Note: the PDK is modified. The flow below ran on ASAP7 with modified .lib files, in which the cells' delays, pin capacitances and power were randomly rescaled. The results are therefore not those of the original ASAP7. The other PDK files (.lef, .gds, wire RC) are unchanged.

<file path="src/rtl/m6809_uart_if.sv">
// m6809_uart_if: core-side byte bus of the UART responder.
//   sel   - chip-select from the address decode
//   wr_n  - 0 = write, 1 = read
//   a     - register address
//   din   - write data from the core
//   dout  - read data to the core (combinational)
//   irq   - level interrupt request, active-high
interface m6809_uart_if;
    logic       sel;
    logic       wr_n;
    logic [1:0] a;
    logic [7:0] din;
    logic [7:0] dout;
    logic       irq;

    modport master (output sel, wr_n, a, din, input dout, irq);
    modport slave  (input sel, wr_n, a, din, output dout, irq);
endinterface

</file>
<file path="src/rtl/m6809_uart.sv">
// m6809_uart: memory-mapped UART on the m6809 internal byte bus.
//   clk, reset - system clock, synchronous active-high reset
//   bus        - slave side of m6809_uart_if (register access, irq)
//   txd        - serial transmit, idle high
//   rxd        - serial receive, asynchronous, idle high
// Registers: 0 STATUS(r)/CONTROL(w), 1 RXDATA(r)/TXHOLD(w), 2 DIV[7:0], 3 DIV[15:8].
module m6809_uart #(
    parameter logic [15:0] DIV_RESET = 16'd434
) (
    input  logic        clk,
    input  logic        reset,
    m6809_uart_if.slave bus,
    output logic        txd,
    input  logic        rxd
);

    typedef enum logic [1:0] {ST_IDLE, ST_START, ST_DATA, ST_STOP} state_t;

    logic [15:0] div_q, div_d;
    logic        rie_q, rie_d, tie_q, tie_d;
    logic        tdre_q, tdre_d, rdrf_q, rdrf_d, oe_q, oe_d, fe_q, fe_d;
    logic [7:0]  rxdata_q, rxdata_d, txhold_q, txhold_d;
    logic        irq_q, irq_d;

    state_t      tx_state_q, tx_state_d;
    logic [15:0] tx_cnt_q, tx_cnt_d;
    logic [2:0]  tx_bit_q, tx_bit_d;
    logic [7:0]  tx_shift_q, tx_shift_d;
    logic        txd_q, txd_d;

    logic        rx_s1_q, rx_s1_d, rx_s2_q, rx_s2_d, rx_prev_q, rx_prev_d;
    state_t      rx_state_q, rx_state_d;
    logic [15:0] rx_cnt_q, rx_cnt_d;
    logic [2:0]  rx_bit_q, rx_bit_d;
    logic [7:0]  rx_shift_q, rx_shift_d;

    logic        wr_en, rd_en, tx_load;
    logic [15:0] div_eff;

    assign txd     = txd_q;
    assign bus.irq = irq_q;

    always_comb begin
        bus.dout = 8'h00;
        if (bus.sel && bus.wr_n) begin
            case (bus.a)
                2'd0:    bus.dout = {4'b0, fe_q, oe_q, tdre_q, rdrf_q};
                2'd1:    bus.dout = rxdata_q;
                2'd2:    bus.dout = div_q[7:0];
                default: bus.dout = div_q[15:8];
            endcase
        end
    end

    always_comb begin
        wr_en   = bus.sel & ~bus.wr_n;
        rd_en   = bus.sel & bus.wr_n;
        div_eff = (div_q < 16'd2) ? 16'd2 : div_q;
        tx_load = 1'b0;

        div_d      = div_q;
        rie_d      = rie_q;
        tie_d      = tie_q;
        tdre_d     = tdre_q;
        rdrf_d     = rdrf_q;
        oe_d       = oe_q;
        fe_d       = fe_q;
        rxdata_d   = rxdata_q;
        txhold_d   = txhold_q;
        tx_state_d = tx_state_q;
        tx_cnt_d   = tx_cnt_q;
        tx_bit_d   = tx_bit_q;
        tx_shift_d = tx_shift_q;
        rx_state_d = rx_state_q;
        rx_cnt_d   = rx_cnt_q;
        rx_bit_d   = rx_bit_q;
        rx_shift_d = rx_shift_q;
        rx_s1_d    = rxd;
        rx_s2_d    = rx_s1_q;
        rx_prev_d  = rx_s2_q;

        if (wr_en) begin
            case (bus.a)
                2'd0: begin
                    rie_d = bus.din[0];
                    tie_d = bus.din[1];
                end
                2'd1: begin
                    // A write while the holding register is full is dropped.
                    if (tdre_q) begin
                        txhold_d = bus.din;
                        tdre_d   = 1'b0;
                    end
                end
                2'd2:    div_d[7:0]  = bus.din;
                default: div_d[15:8] = bus.din;
            endcase
        end

        if (rd_en && bus.a == 2'd1) begin
            rdrf_d = 1'b0;
            oe_d   = 1'b0;
            fe_d   = 1'b0;
        end

        case (tx_state_q)
            ST_IDLE: tx_load = ~tdre_q;
            ST_START: begin
                if (tx_cnt_q == 16'd0) begin
                    tx_state_d = ST_DATA;
                    tx_cnt_d   = div_eff - 16'd1;
                    tx_bit_d   = 3'd0;
                end else begin
                    tx_cnt_d = tx_cnt_q - 16'd1;
                end
            end
            ST_DATA: begin
                if (tx_cnt_q == 16'd0) begin
                    tx_shift_d = {1'b0, tx_shift_q[7:1]};
                    tx_cnt_d   = div_eff - 16'd1;
                    tx_bit_d   = tx_bit_q + 3'd1;
                    if (tx_bit_q == 3'd7) tx_state_d = ST_STOP;
                end else begin
                    tx_cnt_d = tx_cnt_q - 16'd1;
                end
            end
            default: begin
                if (tx_cnt_q == 16'd0) begin
                    // Chain straight into the next frame when a byte is waiting.
                    if (!tdre_q) tx_load = 1'b1;
                    else         tx_state_d = ST_IDLE;
                end else begin
                    tx_cnt_d = tx_cnt_q - 16'd1;
                end
            end
        endcase

        if (tx_load) begin
            tx_shift_d = txhold_q;
            tdre_d     = 1'b1;
            tx_state_d = ST_START;
            tx_cnt_d   = div_eff - 16'd1;
        end

        case (tx_state_d)
            ST_START: txd_d = 1'b0;
            ST_DATA:  txd_d = tx_shift_d[0];
            default:  txd_d = 1'b1;
        endcase

        case (rx_state_q)
            ST_IDLE: begin
                if (!rx_s2_q && rx_prev_q) begin
                    rx_state_d = ST_START;
                    rx_cnt_d   = (div_eff >> 1) - 16'd1;
                end
            end
            ST_START: begin
                if (rx_cnt_q == 16'd0) begin
                    if (!rx_s2_q) begin
                        rx_state_d = ST_DATA;
                        rx_cnt_d   = div_eff - 16'd1;
                        rx_bit_d   = 3'd0;
                    end else begin
                        rx_state_d = ST_IDLE;
                    end
                end else begin
                    rx_cnt_d = rx_cnt_q - 16'd1;
                end
            end
            ST_DATA: begin
                if (rx_cnt_q == 16'd0) begin
                    rx_shift_d = {rx_s2_q, rx_shift_q[7:1]};
                    rx_cnt_d   = div_eff - 16'd1;
                    rx_bit_d   = rx_bit_q + 3'd1;
                    if (rx_bit_q == 3'd7) rx_state_d = ST_STOP;
                end else begin
                    rx_cnt_d = rx_cnt_q - 16'd1;
                end
            end
            default: begin
                if (rx_cnt_q == 16'd0) begin
                    rx_state_d = ST_IDLE;
                    // rdrf_d already reflects a same-edge RXDATA read.
                    if (!rdrf_d) begin
                        rxdata_d = rx_shift_q;
                        rdrf_d   = 1'b1;
                        fe_d     = ~rx_s2_q;
                    end else begin
                        oe_d = 1'b1;
                    end
                end else begin
                    rx_cnt_d = rx_cnt_q - 16'd1;
                end
            end
        endcase

        irq_d = (rie_q & rdrf_q) | (tie_q & tdre_q);
    end

    always_ff @(posedge clk) begin
        if (reset) begin
            div_q      <= DIV_RESET;
            rie_q      <= 1'b0;
            tie_q      <= 1'b0;
            tdre_q     <= 1'b1;
            rdrf_q     <= 1'b0;
            oe_q       <= 1'b0;
            fe_q       <= 1'b0;
            rxdata_q   <= 8'h00;
            txhold_q   <= 8'h00;
            irq_q      <= 1'b0;
            tx_state_q <= ST_IDLE;
            tx_cnt_q   <= 16'd0;
            tx_bit_q   <= 3'd0;
            tx_shift_q <= 8'h00;
            txd_q      <= 1'b1;
            rx_s1_q    <= 1'b1;
            rx_s2_q    <= 1'b1;
            rx_prev_q  <= 1'b1;
            rx_state_q <= ST_IDLE;
            rx_cnt_q   <= 16'd0;
            rx_bit_q   <= 3'd0;
            rx_shift_q <= 8'h00;
        end else begin
            div_q      <= div_d;
            rie_q      <= rie_d;
            tie_q      <= tie_d;
            tdre_q     <= tdre_d;
            rdrf_q     <= rdrf_d;
            oe_q       <= oe_d;
            fe_q       <= fe_d;
            rxdata_q   <= rxdata_d;
            txhold_q   <= txhold_d;
            irq_q      <= irq_d;
            tx_state_q <= tx_state_d;
            tx_cnt_q   <= tx_cnt_d;
            tx_bit_q   <= tx_bit_d;
            tx_shift_q <= tx_shift_d;
            txd_q      <= txd_d;
            rx_s1_q    <= rx_s1_d;
            rx_s2_q    <= rx_s2_d;
            rx_prev_q  <= rx_prev_d;
            rx_state_q <= rx_state_d;
            rx_cnt_q   <= rx_cnt_d;
            rx_bit_q   <= rx_bit_d;
            rx_shift_q <= rx_shift_d;
        end
    end

endmodule

</file>
<file path="src/flat_wrapper.sv">
// flat-port wrapper written by rule: the top's interface ports become plain ports
module m6809_uart_flat 
#(
    parameter logic [15:0] DIV_RESET = 16'd434
)
  (clk, reset, txd, rxd, bus_sel, bus_wr_n, bus_a, bus_din, bus_dout, bus_irq);
  m6809_uart_if bus_i ();
  input  logic clk;
  input  logic reset;
  output logic txd;
  input  logic rxd;
  input wire logic [$bits(bus_i.sel)-1:0] bus_sel;
  input wire logic [$bits(bus_i.wr_n)-1:0] bus_wr_n;
  input wire logic [$bits(bus_i.a)-1:0] bus_a;
  input wire logic [$bits(bus_i.din)-1:0] bus_din;
  output wire logic [$bits(bus_i.dout)-1:0] bus_dout;
  output wire logic [$bits(bus_i.irq)-1:0] bus_irq;
  assign bus_i.sel = bus_sel;
  assign bus_i.wr_n = bus_wr_n;
  assign bus_i.a = bus_a;
  assign bus_i.din = bus_din;
  assign bus_dout = bus_i.dout;
  assign bus_irq = bus_i.irq;
  m6809_uart #(.DIV_RESET(DIV_RESET)) u_core (.clk(clk), .reset(reset), .bus(bus_i), .txd(txd), .rxd(rxd));
endmodule
</file>
<file path="config.mk">
export PLATFORM = asap7
export DESIGN_NAME = m6809_uart_flat
export DESIGN_NICKNAME = d
export VERILOG_FILES = /design/src/rtl/m6809_uart_if.sv /design/src/rtl/m6809_uart.sv /design/src/flat_wrapper.sv
export SDC_FILE = /design/constraint.sdc
export NUM_CORES = 1
export LEC_CHECK = 0
export BUFFER_PORTS_ARGS = -buffer_cell BUFx2_ASAP7_75t_R
export CAP_MARGIN = 10
export CORE_UTILIZATION = 35
export CORNER = TC
export DETAILED_ROUTE_END_ITERATION = 6
export GPL_TIMING_DRIVEN = 0
export PLACE_DENSITY = 0.61
export SLEW_MARGIN = 20
export SYNTH_ARGS = -nofsm -noshare
export SYNTH_HDL_FRONTEND = slang
export SYNTH_SLANG_ARGS = --single-unit
export TC_NLDM_LIB_FILES = /design/modified/asap7sc7p5t_AO_RVT_TT_nldm_211120.lib /design/modified/asap7sc7p5t_INVBUF_RVT_TT_nldm_220122.lib /design/modified/asap7sc7p5t_OA_RVT_TT_nldm_211120.lib /design/modified/asap7sc7p5t_SIMPLE_RVT_TT_nldm_211120.lib /design/modified/asap7sc7p5t_SEQ_RVT_TT_nldm_220123.lib
</file>
<file path="constraint.sdc">
# times in ps, capacitances in fF
create_clock -name clk -period 270 [get_ports clk]
set_input_delay 27 -clock clk [delete_from_list [all_inputs] [get_ports clk]]
set_output_delay 27 -clock clk [all_outputs]
set_load 1 [all_outputs]
</file>
<file path="asap7_excerpts/config.mk">
# Some lines of asap7/config.mk
# The design's config.mk overrides what is set with ?=.
export DONT_USE_CELLS          = *x1p*_ASAP7* *xp*_ASAP7*
export DONT_USE_CELLS          += SDF* ICG*
export IO_PLACER_H             ?= M4
export IO_PLACER_V             ?= M5
export MIN_ROUTING_LAYER       ?= M2
export MIN_CLK_ROUTING_LAYER   ?= M4
export MAX_ROUTING_LAYER       ?= M7
</file>
<file path="asap7_excerpts/tech.lef">
# Some lines of asap7/lef/asap7_tech_1x_201209.lef
LAYER M2
  TYPE ROUTING ;
  DIRECTION HORIZONTAL ;
  WIDTH 0.018 ;
  PITCH 0.045 0.036 ;
END M2
LAYER M3
  TYPE ROUTING ;
  DIRECTION VERTICAL ;
  PITCH 0.036 ;
  WIDTH 0.018 ;
END M3
LAYER M4
  TYPE ROUTING ;
  DIRECTION HORIZONTAL ;
  PITCH 0.048 ;
  WIDTH 0.024 ;
END M4
LAYER M5
  TYPE ROUTING ;
  DIRECTION VERTICAL ;
  PITCH 0.048 ;
  WIDTH 0.024 ;
END M5
LAYER M6
  TYPE ROUTING ;
  DIRECTION HORIZONTAL ;
  PITCH 0.064 ;
  WIDTH 0.032 ;
END M6
LAYER M7
  TYPE ROUTING ;
  DIRECTION VERTICAL ;
  PITCH 0.064 ;
  WIDTH 0.032 ;
  TYPE ROUTING ;
  DIRECTION VERTICAL ;
END M7
# Some lines of asap7/lef/asap7sc7p5t_28_R_1x_220121a.lef
SITE asap7sc7p5t
  CLASS CORE ;
  SIZE 0.054 BY 0.270 ;
END asap7sc7p5t
</file>
<file path="asap7_excerpts/setRC.tcl">
# Some lines of asap7/setRC.tcl
# Resistance in kohm and capacitance in fF, per um of wire. Final timing uses extracted values instead.
set_layer_rc -layer M2 -resistance 4.62311E-02 -capacitance 1.84542E-01
set_layer_rc -layer M3 -resistance 3.63251E-02 -capacitance 1.53955E-01
set_layer_rc -layer M4 -resistance 2.03083E-02 -capacitance 1.89434E-01
set_layer_rc -layer M5 -resistance 1.93005E-02 -capacitance 1.71593E-01
set_layer_rc -layer M6 -resistance 1.18619E-02 -capacitance 1.76146E-01
set_layer_rc -layer M7 -resistance 1.25311E-02 -capacitance 1.47030E-01
set_wire_rc -signal -resistance 3.23151E-02 -capacitance 1.73323E-01
set_wire_rc -clock -resistance 5.13971E-02 -capacitance 1.44549E-01
</file>
<file path="asap7_excerpts/modified/cells.lib">
/* modified .lib (not the original values) */
/* Excerpt of the modified library that the flow read. Cells: for some kinds of gate, the type with
   the most instances after synthesis. Some cells of the worst setup path after synthesis are
   included. Delay tables are given for some arcs of that path, cut to the rows and columns near its
   slews and loads. Where several tables fit an arc's edges, the slowest sets its delay; tables that
   set no delay on this path are left out. The other tables are samples, cut to their first index
   points. All files have the units and conditions of the first. Everything else is left out. */
/* /design/modified/asap7sc7p5t_AO_RVT_TT_nldm_211120.lib (modified) */
library (asap7sc7p5t_AO_RVT_TT_nldm_211120) {
  delay_model : table_lookup;
  capacitive_load_unit (1,ff);
  leakage_power_unit : "1pW";
  time_unit : "1ps";
  voltage_unit : "1V";
  input_threshold_pct_fall : 50;
  input_threshold_pct_rise : 50;
  nom_voltage : 0.7;
  output_threshold_pct_fall : 50;
  output_threshold_pct_rise : 50;
  slew_lower_threshold_pct_fall : 10;
  slew_lower_threshold_pct_rise : 10;
  slew_upper_threshold_pct_fall : 90;
  slew_upper_threshold_pct_rise : 90;
  lu_table_template (delay_template_7x7_x1) {
    variable_1 : input_net_transition;
    variable_2 : total_output_net_capacitance;
  }
  cell (AO21x1_ASAP7_75t_R) {
    area : 0.08748;
    leakage_power () {
      value : 349.439;
    }
    pin (Y) {
      direction : output;
      function : "(A1 * A2) + (B)";
      max_capacitance : 46.08;
      timing () {
        related_pin : "A1";
        timing_sense : positive_unate;
        timing_type : combinational;
        cell_rise (delay_template_7x7_x1) {
          index_1 ("5, 10");
          index_2 ("0.72, 1.44");
          values ( \
            "12.4531, 14.8973", \
            "13.2806, 15.7236" \
          );
        }
      }
    }
    pin (A1) {
      direction : input;
      capacitance : 0.589387;
    }
    pin (A2) {
      direction : input;
      capacitance : 0.604221;
    }
    pin (B) {
      direction : input;
      capacitance : 0.604981;
    }
  }
}
/* /design/modified/asap7sc7p5t_INVBUF_RVT_TT_nldm_220122.lib (modified) */
library (asap7sc7p5t_INVBUF_RVT_TT_nldm_211120) {
  lu_table_template (delay_template_7x7_x1) {
    variable_1 : input_net_transition;
    variable_2 : total_output_net_capacitance;
  }
  cell (BUFx2_ASAP7_75t_R) {
    area : 0.0729;
    leakage_power () {
      value : 260.574;
    }
    pin (Y) {
      direction : output;
      function : "A";
      max_capacitance : 92.16;
    }
    pin (A) {
      direction : input;
      capacitance : 0.518251;
    }
  }
  cell (BUFx3_ASAP7_75t_R) {
    area : 0.08748;
    pin (Y) {
      direction : output;
      function : "A";
      max_capacitance : 92.16;
      timing () {
        related_pin : "A";
        timing_sense : positive_unate;
        timing_type : combinational;
        cell_rise (delay_template_7x7_x1) {
          index_1 ("5, 10");
          index_2 ("2.88, 5.76, 11.52");
          values ( \
            "17.5656, 21.7447, 29.5418", \
            "19.3081, 23.4846, 31.2905" \
          );
        }
        cell_fall (delay_template_7x7_x1) {
          index_1 ("20, 40, 80");
          index_2 ("2.88, 5.76, 11.52");
          values ( \
            "23.994, 27.6931, 34.1313", \
            "30.252, 34.0737, 40.7041", \
            "38.9145, 42.9592, 49.8164" \
          );
        }
      }
    }
    pin (A) {
      direction : input;
      capacitance : 0.610702;
    }
  }
  cell (INVx1_ASAP7_75t_R) {
    area : 0.04374;
    leakage_power () {
      value : 147.849;
    }
    pin (Y) {
      direction : output;
      function : "!A";
      max_capacitance : 46.08;
      timing () {
        related_pin : "A";
        timing_sense : negative_unate;
        timing_type : combinational;
        cell_rise (delay_template_7x7_x1) {
          index_1 ("5, 10");
          index_2 ("0.72, 1.44");
          values ( \
            "4.97315, 7.0857", \
            "6.26354, 8.36345" \
          );
        }
      }
    }
    pin (A) {
      direction : input;
      capacitance : 0.756312;
    }
  }
}
/* /design/modified/asap7sc7p5t_OA_RVT_TT_nldm_211120.lib (modified) */
library (asap7sc7p5t_OA_RVT_TT_nldm_211120) {
  lu_table_template (delay_template_7x7_x1) {
    variable_1 : input_net_transition;
    variable_2 : total_output_net_capacitance;
  }
  power_lut_template (power_template_7x7_x1) {
    variable_1 : input_transition_time;
    variable_2 : total_output_net_capacitance;
  }
  cell (OA211x2_ASAP7_75t_R) {
    area : 0.11664;
    leakage_power () {
      value : 413.544;
    }
    pin (Y) {
      direction : output;
      function : "(A1 * B * C) + (A2 * B * C)";
      max_capacitance : 92.16;
      timing () {
        related_pin : "B";
        timing_sense : positive_unate;
        timing_type : combinational;
        when : "(A1 * !A2 * C)";
        cell_rise (delay_template_7x7_x1) {
          index_1 ("5, 10");
          index_2 ("1.44, 2.88, 5.76");
          values ( \
            "26.3442, 30.4075, 37.1878", \
            "27.5964, 31.6556, 38.4395" \
          );
        }
      }
      internal_power () {
        related_pin : "C";
        when : "(!A1 * A2 * B)";
        rise_power (power_template_7x7_x1) {
          index_1 ("5, 10");
          index_2 ("1.44, 2.88, 5.76");
          values ( \
            "0.131365, 0.13568, 0.141193", \
            "0.129989, 0.134401, 0.140293" \
          );
        }
      }
    }
    pin (A1) {
      direction : input;
      capacitance : 0.492973;
    }
    pin (A2) {
      direction : input;
      capacitance : 0.522077;
    }
    pin (B) {
      direction : input;
      capacitance : 0.39775;
    }
    pin (C) {
      direction : input;
      capacitance : 0.408499;
    }
  }
}
/* /design/modified/asap7sc7p5t_SIMPLE_RVT_TT_nldm_211120.lib (modified) */
library (asap7sc7p5t_SIMPLE_RVT_TT_nldm_211120) {
  lu_table_template (delay_template_7x7_x1) {
    variable_1 : input_net_transition;
    variable_2 : total_output_net_capacitance;
  }
  power_lut_template (power_template_7x7_x1) {
    variable_1 : input_transition_time;
    variable_2 : total_output_net_capacitance;
  }
  cell (AND3x1_ASAP7_75t_R) {
    area : 0.08748;
    leakage_power () {
      value : 187.414;
    }
    pin (Y) {
      direction : output;
      function : "(A * B * C)";
      max_capacitance : 46.08;
    }
    pin (A) {
      direction : input;
      capacitance : 0.572062;
    }
    pin (B) {
      direction : input;
      capacitance : 0.536425;
    }
    pin (C) {
      direction : input;
      capacitance : 0.535721;
    }
  }
  cell (AND5x2_ASAP7_75t_R) {
    area : 0.2916;
    pin (Y) {
      direction : output;
      function : "(A * B * C * D * E)";
      max_capacitance : 368.64;
      timing () {
        related_pin : "A";
        timing_sense : positive_unate;
        timing_type : combinational;
        cell_rise (delay_template_7x7_x1) {
          index_1 ("10, 20");
          index_2 ("5.76, 11.52");
          values ( \
            "23.0403, 30.2581", \
            "24.4374, 31.654" \
          );
        }
      }
    }
    pin (A) {
      direction : input;
      capacitance : 0.967493;
    }
    pin (B) {
      direction : input;
      capacitance : 0.920502;
    }
    pin (C) {
      direction : input;
      capacitance : 0.948483;
    }
    pin (D) {
      direction : input;
      capacitance : 0.919189;
    }
    pin (E) {
      direction : input;
      capacitance : 0.906886;
    }
  }
  cell (NAND2x1_ASAP7_75t_R) {
    area : 0.08748;
    leakage_power () {
      value : 248.161;
    }
    pin (Y) {
      direction : output;
      function : "(!A) + (!B)";
      max_capacitance : 46.08;
      timing () {
        related_pin : "B";
        timing_sense : negative_unate;
        timing_type : combinational;
        cell_rise (delay_template_7x7_x1) {
          index_1 ("20, 40");
          index_2 ("0.72, 1.44");
          values ( \
            "7.05345, 8.89335", \
            "9.42123, 11.9315" \
          );
        }
      }
      internal_power () {
        related_pin : "B";
        rise_power (power_template_7x7_x1) {
          index_1 ("5, 10, 20");
          index_2 ("0.72, 1.44");
          values ( \
            "0.213285, 0.221769", \
            "0.204894, 0.211541", \
            "0.196593, 0.201651" \
          );
        }
      }
    }
    pin (A) {
      direction : input;
      capacitance : 1.15851;
    }
    pin (B) {
      direction : input;
      capacitance : 1.15869;
    }
  }
  cell (NOR2x1_ASAP7_75t_R) {
    area : 0.08748;
    leakage_power () {
      value : 188.744;
    }
    pin (Y) {
      direction : output;
      function : "(!A * !B)";
      max_capacitance : 46.08;
      timing () {
        related_pin : "A";
        timing_sense : negative_unate;
        timing_type : combinational;
        cell_rise (delay_template_7x7_x1) {
          index_1 ("5, 10, 20");
          index_2 ("0.72, 1.44, 2.88");
          values ( \
            "5.03291, 6.55435, 9.55161", \
            "5.84828, 7.38173, 10.3946", \
            "7.14286, 8.8492, 11.8782" \
          );
        }
      }
    }
    pin (A) {
      direction : input;
      capacitance : 1.29175;
    }
    pin (B) {
      direction : input;
      capacitance : 1.31216;
    }
  }
  cell (OR3x1_ASAP7_75t_R) {
    area : 0.08748;
    leakage_power () {
      value : 223.257;
    }
    pin (Y) {
      direction : output;
      function : "(A) + (B) + (C)";
      max_capacitance : 46.08;
      timing () {
        related_pin : "B";
        timing_sense : positive_unate;
        timing_type : combinational;
        cell_fall (delay_template_7x7_x1) {
          index_1 ("10, 20");
          index_2 ("1.44, 2.88, 5.76");
          values ( \
            "28.2975, 33.5227, 42.5805", \
            "30.4068, 35.6291, 44.6882" \
          );
        }
      }
    }
    pin (A) {
      direction : input;
      capacitance : 0.745301;
    }
    pin (B) {
      direction : input;
      capacitance : 0.696858;
    }
    pin (C) {
      direction : input;
      capacitance : 0.697218;
    }
  }
  cell (XNOR2x2_ASAP7_75t_R) {
    area : 0.16038;
    leakage_power () {
      value : 473.074;
    }
    pin (Y) {
      direction : output;
      function : "(A * B) + (!A * !B)";
      max_capacitance : 92.16;
      timing () {
        related_pin : "A";
        timing_sense : positive_unate;
        timing_type : combinational;
        when : "B";
        cell_rise (delay_template_7x7_x1) {
          index_1 ("5, 10");
          index_2 ("1.44, 2.88");
          values ( \
            "21.4503, 25.0704", \
            "22.5813, 26.2009" \
          );
        }
      }
    }
    pin (A) {
      direction : input;
      capacitance : 1.31308;
    }
    pin (B) {
      direction : input;
      capacitance : 1.26947;
    }
  }
}
/* /design/modified/asap7sc7p5t_SEQ_RVT_TT_nldm_220123.lib (modified) */
library (asap7sc7p5t_SEQ_RVT_TT_nldm_220123) {
  lu_table_template (delay_template_7x7) {
    variable_1 : input_net_transition;
    variable_2 : total_output_net_capacitance;
  }
  power_lut_template (passive_power_template_7x1) {
    variable_1 : input_transition_time;
  }
  cell (DFFHQNx1_ASAP7_75t_R) {
    area : 0.2916;
    leakage_power () {
      value : 654.75;
    }
    pin (QN) {
      direction : output;
      function : "IQN";
      max_capacitance : 46.08;
      timing () {
        related_pin : "CLK";
        timing_sense : non_unate;
        timing_type : rising_edge;
        cell_rise (delay_template_7x7) {
          index_1 ("5, 10, 20");
          index_2 ("0.72, 1.44");
          values ( \
            "30.9445, 34.1606", \
            "32.0835, 35.3032", \
            "34.2339, 37.4546" \
          );
        }
      }
    }
    pin (CLK) {
      direction : input;
      capacitance : 0.460494;
      internal_power () {
        when : "(!D * !QN)";
        fall_power (passive_power_template_7x1) {
          index_1 ("5, 10");
          values ( \
            "0.327087, 0.325131" \
          );
        }
      }
    }
    pin (D) {
      direction : input;
      capacitance : 0.542057;
    }
    ff (IQN,IQNN) {
      clocked_on : "CLK";
      next_state : "!D";
    }
  }
}
</file>
Results with the modified .lib:
### Cells and area after synthesis, for the excerpt's cell types

Cells by type:

| cell | count | area of all instances (um^2) |
|---|---|---|
| DFFHQNx1 | 101 | 29.452 |
| NAND2x1 | 99 | 8.661 |
| OA211x2 | 70 | 8.165 |
| INVx1 | 58 | 2.537 |
| AO21x1 | 47 | 4.112 |
| BUFx2 | 43 | 3.135 |
| OR3x1 | 37 | 3.237 |
| AND3x1 | 31 | 2.712 |
| NOR2x1 | 20 | 1.750 |
| XNOR2x2 | 16 | 2.566 |
| BUFx3 | 11 | 0.962 |
| AND5x2 | 2 | 0.583 |
| other types (28) | 239 | 28.796 |
| all cells | 774 | 96.665 |

### Slew, load and delay along the worst setup path after synthesis

No wires, ideal clock.

| start of the path | value |
|---|---|
| kind | register -> register |
| launch clock arrival | 0.0 ps |

Arc by arc:

| cell | arc | edges | slew at the input (ps) | fanout | output load (fF) | cell delay (ps) |
|---|---|---|---|---|---|---|
| DFFHQNx1 | CLK -> QN | rise -> rise | 0.0 | 1 | 0.97 | 30.9 |
| BUFx4f | A -> Y | rise -> rise | 13.4 | 6 | 6.08 | 22.7 |
| AND5x2 | A -> Y | rise -> rise | 17.3 | 9 | 5.64 | 23.9 |
| AND3x1 | A -> Y | rise -> rise | 19.1 | 1 | 0.61 | 13.9 |
| BUFx3 | A -> Y | rise -> rise | 6.6 | 6 | 5.20 | 21.5 |
| NAND2x1 | A -> Y | rise -> fall | 19.2 | 4 | 2.73 | 9.0 |
| OR3x1 | B -> Y | fall -> fall | 11.5 | 4 | 4.09 | 37.6 |
| BUFx3 | A -> Y | fall -> fall | 29.7 | 10 | 7.72 | 33.0 |
| NAND2x1 | B -> Y | fall -> rise | 21.9 | 1 | 0.40 | 6.4 |
| OA211x2 | B -> Y | rise -> rise | 7.0 | 1 | 0.54 | 24.3 |

| at the end point | value |
|---|---|
| arrival time | 223.2 ps |
| required time | 256.8 ps |
| setup slack | 33.5 ps |

Results with the modified .lib:
==> summary.md <==
| Metric | Value |
|---|---|
| CP max FO | `7` |
| Core area | `273 sq um` |
| CP Capture Type | `output port` |
| Buffers plus inverters on the worst setup path | `3` |
| Critical Path Start Type | `flip-flop` |
| HPWL after detailed placement | `about 1700 microns` |
| Critical path depth | `5` |
| Internal power | `about 550 uW` |
| Worst skew pair latency | `roughly 70 ps` |
| Clock power share | `0.264` |
| R2R Path End | `u_core.rx_cnt_q[4]$_SDFFE_PP0P_` |
| Worst setup path endpoint | `bus_dout[3]` |
| Sequential power share | `0.292` |
| Crit path time final | `between 200 and 300 ps` |
| Tightest Pin Transition | `about 84 ps` |
| Die Area | `~350 sq um` |
| Yosys warnings | `1` |
| Number of synthesized register bits | `between 100 and 150` |
| Status | `finished clean` |
| Largest net degree at the start of global routing | `21` |
| F_max | `3800 MHz` |
| Family with the most delay on the worst path | `buffers and inverters` |
| Antenna diode count | `0` |
| Placed cell count | `918` |
| CP required | `roughly 240 ps` |
| Critical path type | `flip-flop to output port` |
| Largest area contributor in the netlist | `DFFHQNx1` |
| Slew margin rel. | `0.737` |
| Port Buf Inserts | `22` |
| Syn Nets | `789` |
| Area Overhead vs Synth | `8.96%` |
| Gate power share | `0.444` |
| Commonest non-fill, non-tap cell in the layout | `DFFHQNx1` |
| CTS H-tree lvls | `3` |
| Startpoint of the lowest-slack hold path | `bus_a[0]` |
| Avg Cell Area, Syn | `about 0.12 sq um` |
| Crit path cell chain | `BUFx2, INVx1, OA211x2, OA21x2, BUFx2` |
| Utilization after layout | `0.386` |
| All-Layer GR Usage | `0.0816` |
| Initial DRT Pass Iterations | `4` |
| WL per Instance | `2.47 microns` |
| # DRC | `0` |
| Final Max Slew Viols | `0` |
| Worst r2r path cells | `9` |
| Vias in the first global route | `between 6,000 and 7,000` |
| Worst-path clk slew | `about 33 ps` |
| Worst R2R Setup Slack | `around 9.4 ps` |
| Final TNS setup | `0 ps` |
| HP Class | `primary input to flip-flop` |
| Final Non-Filler Cells | `944` |
| VDD IR max | `between 3000 and 4000 uV` |
| Die width | `between 15 and 20 microns` |
| Sink Count | `about 100` |
| DRT iter0 DRCs | `230` |
| Critical Path AT | `236 ps` |
| CP dominant cell by count | `BUFx2` |
| Sequential share of the synthesized area | `0.305` |
| IO Count | `25` |
| Final Net Count | `approximately 830` |
| GP Congestion | `around 0.57` |
| Site Rows | `61` |
| Power Dens Cells | `9740 mW/mm^2` |
| Num CTS Buffers | `9` |
| Via Count | `7,537` |
| Post-Syn Area | `approximately 97 sq um` |
| Share of cells above drive strength 1 | `0.367` |
| Antenna Nets Post-Route | `0` |
| Switching pwr | `~470 uW` |
| MaxCap Viol Count | `0` |
| Vias/cell | `7.98` |
| Worst Setup SP | `u_core.div_q[11]$_SDFFE_PP0P_` |
| Final clock skew | `6.54 ps` |
| Final Hold Viols | `0` |
| Crit path max-delay cell type | `DFFHQNx1` |
| Final WL | `roughly 2300 microns` |
| Overall power | `~1.0 mW` |
| Reg2reg start | `u_core.div_q[8]$_SDFFE_PP1P_` |
| Netlist cell types | `40` |
| Post-synth top area share | `0.305` |
| Vert. Die Dim | `between 15 and 20 microns` |
| Final setup violation count | `0` |
| Deepest clock path buffer count | `2` |
| Max incr delay on CP | `around 36 ps` |
| Leak pwr | `between 200 and 250 nW` |
| Global-route wire length before repair | `approximately 3600 microns` |
| RSZ-0062 raised after global routing | `false` |
| Initial Util | `0.354` |
| Sw Ratio | `0.461` |
| CTS tree | `built` |
| Grt ovf | `0` |
| Most frequent cells in the layout | `100 x DFFHQNx1, 99 x NAND2x1, 73 x BUFx2` |
| Syn Inst Count | `just under 800` |
| Crit share post-route | `0.975` |
| Synth area leaders | `DFFHQNx1 30%, NAND2x1 9.0%, OA211x2 8.4%` |
| Clock Tree Root | `BUFx4` |
[routing by layer]
| layer | track usage | up-vias | routed length, microns |
|---|---|---|---|
| M7 | 0 | - | 0 |
| M4 | 0.0164 | 24 | 180 |
| M5 | 0.0117 | 0 | 21 |
| M3 | 0.162 | 415 | 1140 |
| M2 | 0.207 | 4237 | 996 |
| M6 | 0 | 0 | 0 |
| M1 | - | 2861 | - |
[worst register-to-register path, stage by stage, from the launching register on]
cell	delay (ps)
DFFHQNx1	38
BUFx4f	27
AND4x2	30
AND4x2	22
BUFx12f	19
BUFx12f	20
NOR2x1	10
XNOR2x1	26
OA211x2	35
OA211x2	31
[worst min-delay path by stage]
stage                                              to  slack [ps]  cells past startpoint
after CTS                      u_core.oe_q$_SDFF_PP0_           3                      4
final                          u_core.oe_q$_SDFF_PP0_           5                      4
after detailed placement  u_core.rx_prev_d$_SDFF_PP1_          29                      1
after global placement    u_core.rx_prev_d$_SDFF_PP1_          29                      1
after global routing           u_core.oe_q$_SDFF_PP0_           4                      4
after floorplan           u_core.rx_prev_d$_SDFF_PP1_          28                      1
[registers in the layout, indices dropped and copies added (netlist names)]
name and cells:
u_core.div_q 16, u_core.rx_cnt_q 16, u_core.tx_cnt_q 16, u_core.rx_shift_q 8, u_core.rxdata_q 8, u_core.tx_shift_q 8, u_core.txhold_q 8, u_core.rx_bit_q 3
u_core.tx_bit_q 3, u_core.rx_state_q 2, u_core.tx_state_q 2, u_core.bus.irq 1, u_core.fe_q 1, u_core.oe_q 1, u_core.rdrf_q 1, u_core.rie_q 1
u_core.rx_prev_d 1, u_core.rx_prev_q 1, u_core.rx_s1_q 1, u_core.tdre_q 1, u_core.tie_q 1, u_core.txd 1
[Yosys cell counts, drive strengths merged]
cell and instances:
AOI211 4, AND5 10, OR5 2, BUF 65, OAI21 20, AO32 16
AOI22 2, OA33 1, NOR2 20, AOI221 5, DFFHQN 101, AND4 24
NOR3 1, AO31 1, INV 58, AO221 9, OR2 9, NAND3 5
OA31 2, OR3 37, XOR2 9, OA22 6, AOI21 15, AND3 31
OA211 70, OR4 10, OAI22 6, AND2 26, OA21 43, XNOR2 20
NAND2 99, AO21 47
[power groups by stage]
| stage | registers, mW | clock network [mW] | logic, mW |
|---|---|---|---|
| final | 0.300 | 0.271 | 0.455 |
| after CTS | 0.299 | 0.273 | 0.453 |
| after detailed placement | 0.310 | 0 | 0.448 |
| after floorplan | 0.306 | 0 | 0.393 |
| after global placement | 0.310 | 0 | 0.449 |
| after global routing | 0.302 | 0.286 | 0.475 |
[cells by family after synthesis]
logic type / share of synthesized area
compound gates: 0.295
xor+xnor: 0.0489
buf+inv: 0.0864
flops: 0.305
simple gates: 0.265
[metrics by stage]
step / worst slack [ps] / cell area (sq um) / hold slack, ps
after floorplan: 33.5 / 96.7 / 28.4
after global placement: 14.8 / 102 / 29.3
after detailed placement: 15.9 / 102 / 29.0
after CTS: 4.76 / 105 / 2.86
after global routing: 0.0231 / 105 / 3.91
final: 6.78 / 105 / 4.61
[final cells by class]
cell class	count	area (sq um)
buffer	63	5.73
clock buffer	10	1.36
clock inverter	6	1.31
fill	1311	168
inverter	58	2.57
multi-input combinational	550	58.9
sequential	101	29.5
tap	122	3.56
timing repair buffer	34	2.48
[what timing repair did]
action                     in CTS  in global routing
setup endpoints to repair       3                  3
hold endpoints to repair       31                  0
resized for setup               3                  3
cloned                          0                  0
setup buffers                   0                  0
pin swaps                       0                  0
hold buffers                   12                  0
No activity file was read; power rests on OpenSTA's default activity.
